===== config.mk =====
export PLATFORM = asap7
export DESIGN_NAME = int_reg_file
export DESIGN_NICKNAME = d
export VERILOG_FILES = /design/src/rtl/int_reg_file.sv
export SDC_FILE = /design/constraint.sdc
export NUM_CORES = 2
export LEC_CHECK = 0
export BUFFER_PORTS_ARGS = -buffer_cell BUFx2_ASAP7_75t_R
export CAP_MARGIN = 20
export CORE_MARGIN = 1
export CORE_UTILIZATION = 55
export CORNER = TC
export CTS_BUF_LIST = BUFx8_ASAP7_75t_R BUFx16f_ASAP7_75t_R
export CTS_CLUSTER_DIAMETER = 20
export CTS_CLUSTER_SIZE = 20
export DETAILED_ROUTE_END_ITERATION = 6
export PLACE_DENSITY = 0.78
export SKIP_CTS_REPAIR_TIMING = 1
export SKIP_LAST_GASP = 1
export SYNTH_ARGS = -nofsm -noshare
export SYNTH_HDL_FRONTEND = slang
export SYNTH_SLANG_ARGS = --single-unit
export TNS_END_PERCENT = 5

===== constraint.sdc =====
# times in ps, capacitances in fF
create_clock -name clk -period 726 [get_ports clk]
set_input_delay 108.9 -clock clk [delete_from_list [all_inputs] [get_ports clk]]
set_output_delay 108.9 -clock clk [all_outputs]
set_load 2 [all_outputs]

===== src/rtl/int_reg_file.sv =====
// Parametrised integer register file with a post-reset clear sweep, write-to-read
// bypass and a per-register busy scoreboard for the issue stage.
module int_reg_file #(
    parameter int unsigned XLEN   = 32,
    parameter int unsigned NREGS  = 32,
    parameter bit          BYPASS = 1'b1,
    parameter int unsigned AW     = $clog2(NREGS)
) (
    input  logic            clk,
    input  logic            rst,
    output logic            ready,
    input  logic            rd_wen,
    input  logic [AW-1:0]   rd_addr,
    input  logic [XLEN-1:0] rd_wdata,
    input  logic            rsv_en,
    input  logic [AW-1:0]   rsv_addr,
    input  logic [AW-1:0]   rs1_addr,
    input  logic [AW-1:0]   rs2_addr,
    output logic [XLEN-1:0] rs1_rdata,
    output logic [XLEN-1:0] rs2_rdata,
    output logic            rs1_busy,
    output logic            rs2_busy
);

    typedef enum logic [0:0] {StClear, StRun} state_e;

    state_e          state_q, state_d;
    logic [AW-1:0]   cnt_q, cnt_d;
    logic [XLEN-1:0] regs_q [NREGS];
    logic [NREGS-1:0] busy_q, busy_d;

    logic            run_wen;
    logic            rsv_hit;
    logic            wr_en;
    logic [AW-1:0]   wr_addr;
    logic [XLEN-1:0] wr_data;
    logic [XLEN-1:0] rs1_rdata_d, rs2_rdata_d;
    logic            rs1_busy_d, rs2_busy_d;

    assign ready   = (state_q == StRun);
    assign run_wen = ready && rd_wen && (rd_addr != '0);
    assign rsv_hit = ready && rsv_en && (rsv_addr != '0);

    // The sweep and writeback share the single array write port.
    assign wr_en   = (state_q == StClear) || run_wen;
    assign wr_addr = (state_q == StClear) ? cnt_q : rd_addr;
    assign wr_data = (state_q == StClear) ? '0 : rd_wdata;

    always_comb begin
        state_d = state_q;
        cnt_d   = cnt_q;
        if (state_q == StClear) begin
            cnt_d = cnt_q + AW'(1);
            if (cnt_q == AW'(NREGS - 1)) begin
                state_d = StRun;
            end
        end
    end

    // Reservation is applied after the write clear so a new producer wins.
    always_comb begin
        busy_d = busy_q;
        if (run_wen) begin
            busy_d[rd_addr] = 1'b0;
        end
        if (rsv_hit) begin
            busy_d[rsv_addr] = 1'b1;
        end
        busy_d[0] = 1'b0;
    end

    always_comb begin
        rs1_rdata_d = '0;
        rs2_rdata_d = '0;
        rs1_busy_d  = 1'b0;
        rs2_busy_d  = 1'b0;
        if (ready) begin
            if (rs1_addr != '0) begin
                rs1_rdata_d = (BYPASS && run_wen && (rd_addr == rs1_addr)) ?
                              rd_wdata : regs_q[rs1_addr];
                rs1_busy_d  = busy_d[rs1_addr];
            end
            if (rs2_addr != '0) begin
                rs2_rdata_d = (BYPASS && run_wen && (rd_addr == rs2_addr)) ?
                              rd_wdata : regs_q[rs2_addr];
                rs2_busy_d  = busy_d[rs2_addr];
            end
        end
    end

    always_ff @(posedge clk or posedge rst) begin
        if (rst) begin
            state_q   <= StClear;
            cnt_q     <= AW'(1);
            busy_q    <= '0;
            rs1_rdata <= '0;
            rs2_rdata <= '0;
            rs1_busy  <= 1'b0;
            rs2_busy  <= 1'b0;
        end else begin
            state_q   <= state_d;
            cnt_q     <= cnt_d;
            busy_q    <= busy_d;
            rs1_rdata <= rs1_rdata_d;
            rs2_rdata <= rs2_rdata_d;
            rs1_busy  <= rs1_busy_d;
            rs2_busy  <= rs2_busy_d;
        end
    end

    // Storage is not reset; the clear sweep zeroes it after every reset.
    always_ff @(posedge clk) begin
        for (int i = 0; i < NREGS; i++) begin
            if (i == 0) begin
                regs_q[i] <= '0;
            end else if (wr_en && (wr_addr == AW'(i))) begin
                regs_q[i] <= wr_data;
            end
        end
    end

endmodule


==> metrics <==
status finished clean; Post-synth top flop DFFHQNx1; CP cell instances BUFx8 > INVx4 > AND2x2 > AO21x1 > OA21x2 > AO32x1 > OA211x2 > AO21x1 > AND2x2; Final Core Density 0.555; final hold viol count 0; xor and xnor area share after synthesis 0.00247; Tcrit/Tclk final 0.737; Worst setup SP type input pin; final instance area 914 um^2; Netlist cell types 42; CP arrival 629 ps; kind of critical path input pin to flop; P&R area growth vs syn 0.405%; post-DR wirelength/cell 3.18 um; P_sw 1.23 mW; Filler cells 8211; setup_tns 0 ps; Max Cap Viol 0; Bufs and invs on worst path 2; ant diodes 0; Root Buffer BUFx8; Final Max Tran Viols 0; adder-cell area share of the yosys netlist 0; global-route wire length before repair 35400 um; drt total wl 24800 um; total power 4.28 mW; Final min period 535 ps; Die Wd 42.7 um; Starting Density 0.553; Vias/cell 8.99; P_leak 788 nW; power density cells 4680 nW/um^2; Slew headroom 0.0336; sw frac 0.288; CP max-delay cell INVx4; cells after synthesis 7744; cell depth of the worst flop-to-flop path 8; Synth Area per Inst 0.118 um^2; global route total overflow 0; drt drc 0; asr flop ratio synth 0.0941; CTS max path bufs 3; Logic pwr share 0.218; GPL Wtd Cong 0.593; Internal Power 3.04 mW; FF+latch count, synth 1095; RSZ-0062 raised after global routing no; Num CTS Buffers 60; Clk Latency, worst-skew pair 120 ps; io pins 123; max incr delay on CP 133 ps; Worst IR Drop VDD 0.00314 V; post-synthesis sequential area ratio 0.361; r2r startpoint ready; main combinational cell family by area after synthesis compound AO/OA/AOI/OAI gates; Critical Path Sink rs2_rdata[24]; clock network fraction of total power 0.279; Mapped Area 911 um^2; fmax 1870 MHz; area share of and/or/nand/nor cells after synthesis 0.269; leading cell type in the layout, fill and taps excluded AO21x1; FF/Latch Area 328 um^2; GRT Resource Usage Total 0.157; share of cells above drive strength 1 0.213; vias in the first global route 59000; Final HPWL DP 14600 um; Worst-Margin Slew 309 ps; CTS tree done; fin cells 7796; Synth warnings 1; H-tree level count 2; most frequent cells in the layout AO21x1, NOR2x1, DFFHQNx1; Placed Instance Area 893 um^2; die area 1820 um^2; Hold WC Path Type input pin to flop; initial detailed-routing violation count 2105; Multi-input gate area 494 um^2; final antenna-violating net count 0; CP Max Fanout 78; cell depth of the worst setup path 9; nets@finish 7448; CTS sink cnt 1095; vias 70100; critical path's top delay family buffers and inverters; Critical path origin rs2_addr[1]; Port-buffer cells 122; Worst Setup End Kind flop; compound-gate portion of the synthesized area 0.271; skew final 18.8 ps; RR Endpoint rs2_rdata[24]; Die Height 42.7 um; final setup violation count 0; dpl cells 7706; flop-to-flop setup slack 194 ps; largest net degree at the start of global routing 145; Worst-path clk slew 18 ps; row count 150; core footprint 1650 um^2; Req. time, crit path 819 ps; Flop pwr share 0.503; drt first pass iters 4
## power by group through the flow
stage	logic, mW	clock network [mW]	registers, mW
global placement	0.901	0	2.21
CTS	0.914	1.19	2.15
floorplan	0.807	0	2.19
finish	0.931	1.19	2.15
detailed placement	0.911	0	2.21
global route	0.963	1.24	2.16
## kinds of logic (layout without fill, tap and decap cells)
group | count (synthesis) | count (layout)
AND/OR/NAND/NOR | 2782 | 2782
XOR/XNOR | 14 | 14
flip-flops | 1095 | 1095
AO/OA/AOI/OAI | 2409 | 2409
other | 1 | 103
buffers and inverters | 1443 | 1017
## worst min-delay path by stage
stage	cells past startpoint	slack, ps	from	to
4_1_cts	2	-0.6	rd_wdata[29]	rs2_rdata[29]
6_report	2	11	rd_wdata[29]	rs2_rdata[29]
5_1_grt	2	3	rd_wdata[29]	rs2_rdata[29]
3_3_place_gp	1	58	busy_q[28]	busy_q[28]
3_5_place_dp	1	59	busy_q[28]	busy_q[28]
2_1_floorplan	1	57	busy_q[28]	busy_q[28]
## flip-flops by register name (all words and copies together) (netlist names)
signal     count
rs1_rdata     32
rs1_busy       1
cnt_q          5
rs2_rdata     32
ready          1
busy_q        31
regs_q       992
rs2_busy       1
## cell usage after synthesis (8+ instances only)
library cell	n	area share
BUFx2	657	0.053
NOR2x1	1022	0.098
XNOR2x2	13	0.0023
AO21x1	1178	0.11
AO32x1	65	0.0083
AND2x2	109	0.010
OAI22x1	8	0.0013
NAND2x1	950	0.091
OAI21x1	19	0.0024
OR2x2	14	0.0013
DFFHQNx1	992	0.32
AND4x1	10	0.0011
DFFASRHQNx1	103	0.043
BUFx3	110	0.011
OA21x2	97	0.011
OR3x1	491	0.047
AND3x1	149	0.014
NOR3x1	11	0.0019
OA211x2	988	0.13
OR4x1	10	0.0011
AOI21x1	14	0.0018
INVx1	667	0.032
OA22x2	17	0.0027
## layout make-up
type / instances / share of cell area
Sequential cell: 1095 / 0.359
Tie cell: 103 / 0.00493
Tap cell: 376 / 0.0120
Multi-Input combinational cell: 5205 / 0.541
Clock inverter: 29 / 0.00209
Timing Repair Buffer: 260 / 0.0283
Inverter: 667 / 0.0323
Clock buffer: 61 / 0.0206
## layer usage
metal  global-route usage  wire length (um)
M3                  0.329             12100
M7                      0                 0
M4                 0.0445              4230
M6                      0                18
M2                  0.363              7760
M5                 0.0270               672
## metrics by stage
stage | hold WS [ps] | setup slack, ps
floorplan | 56.7 | 224
global placement | 58.4 | 144
detailed placement | 59.2 | 145
CTS | -0.579 | 215
global route | 2.85 | 202
finish | 10.7 | 191
Power figures use the tool's default switching activity.
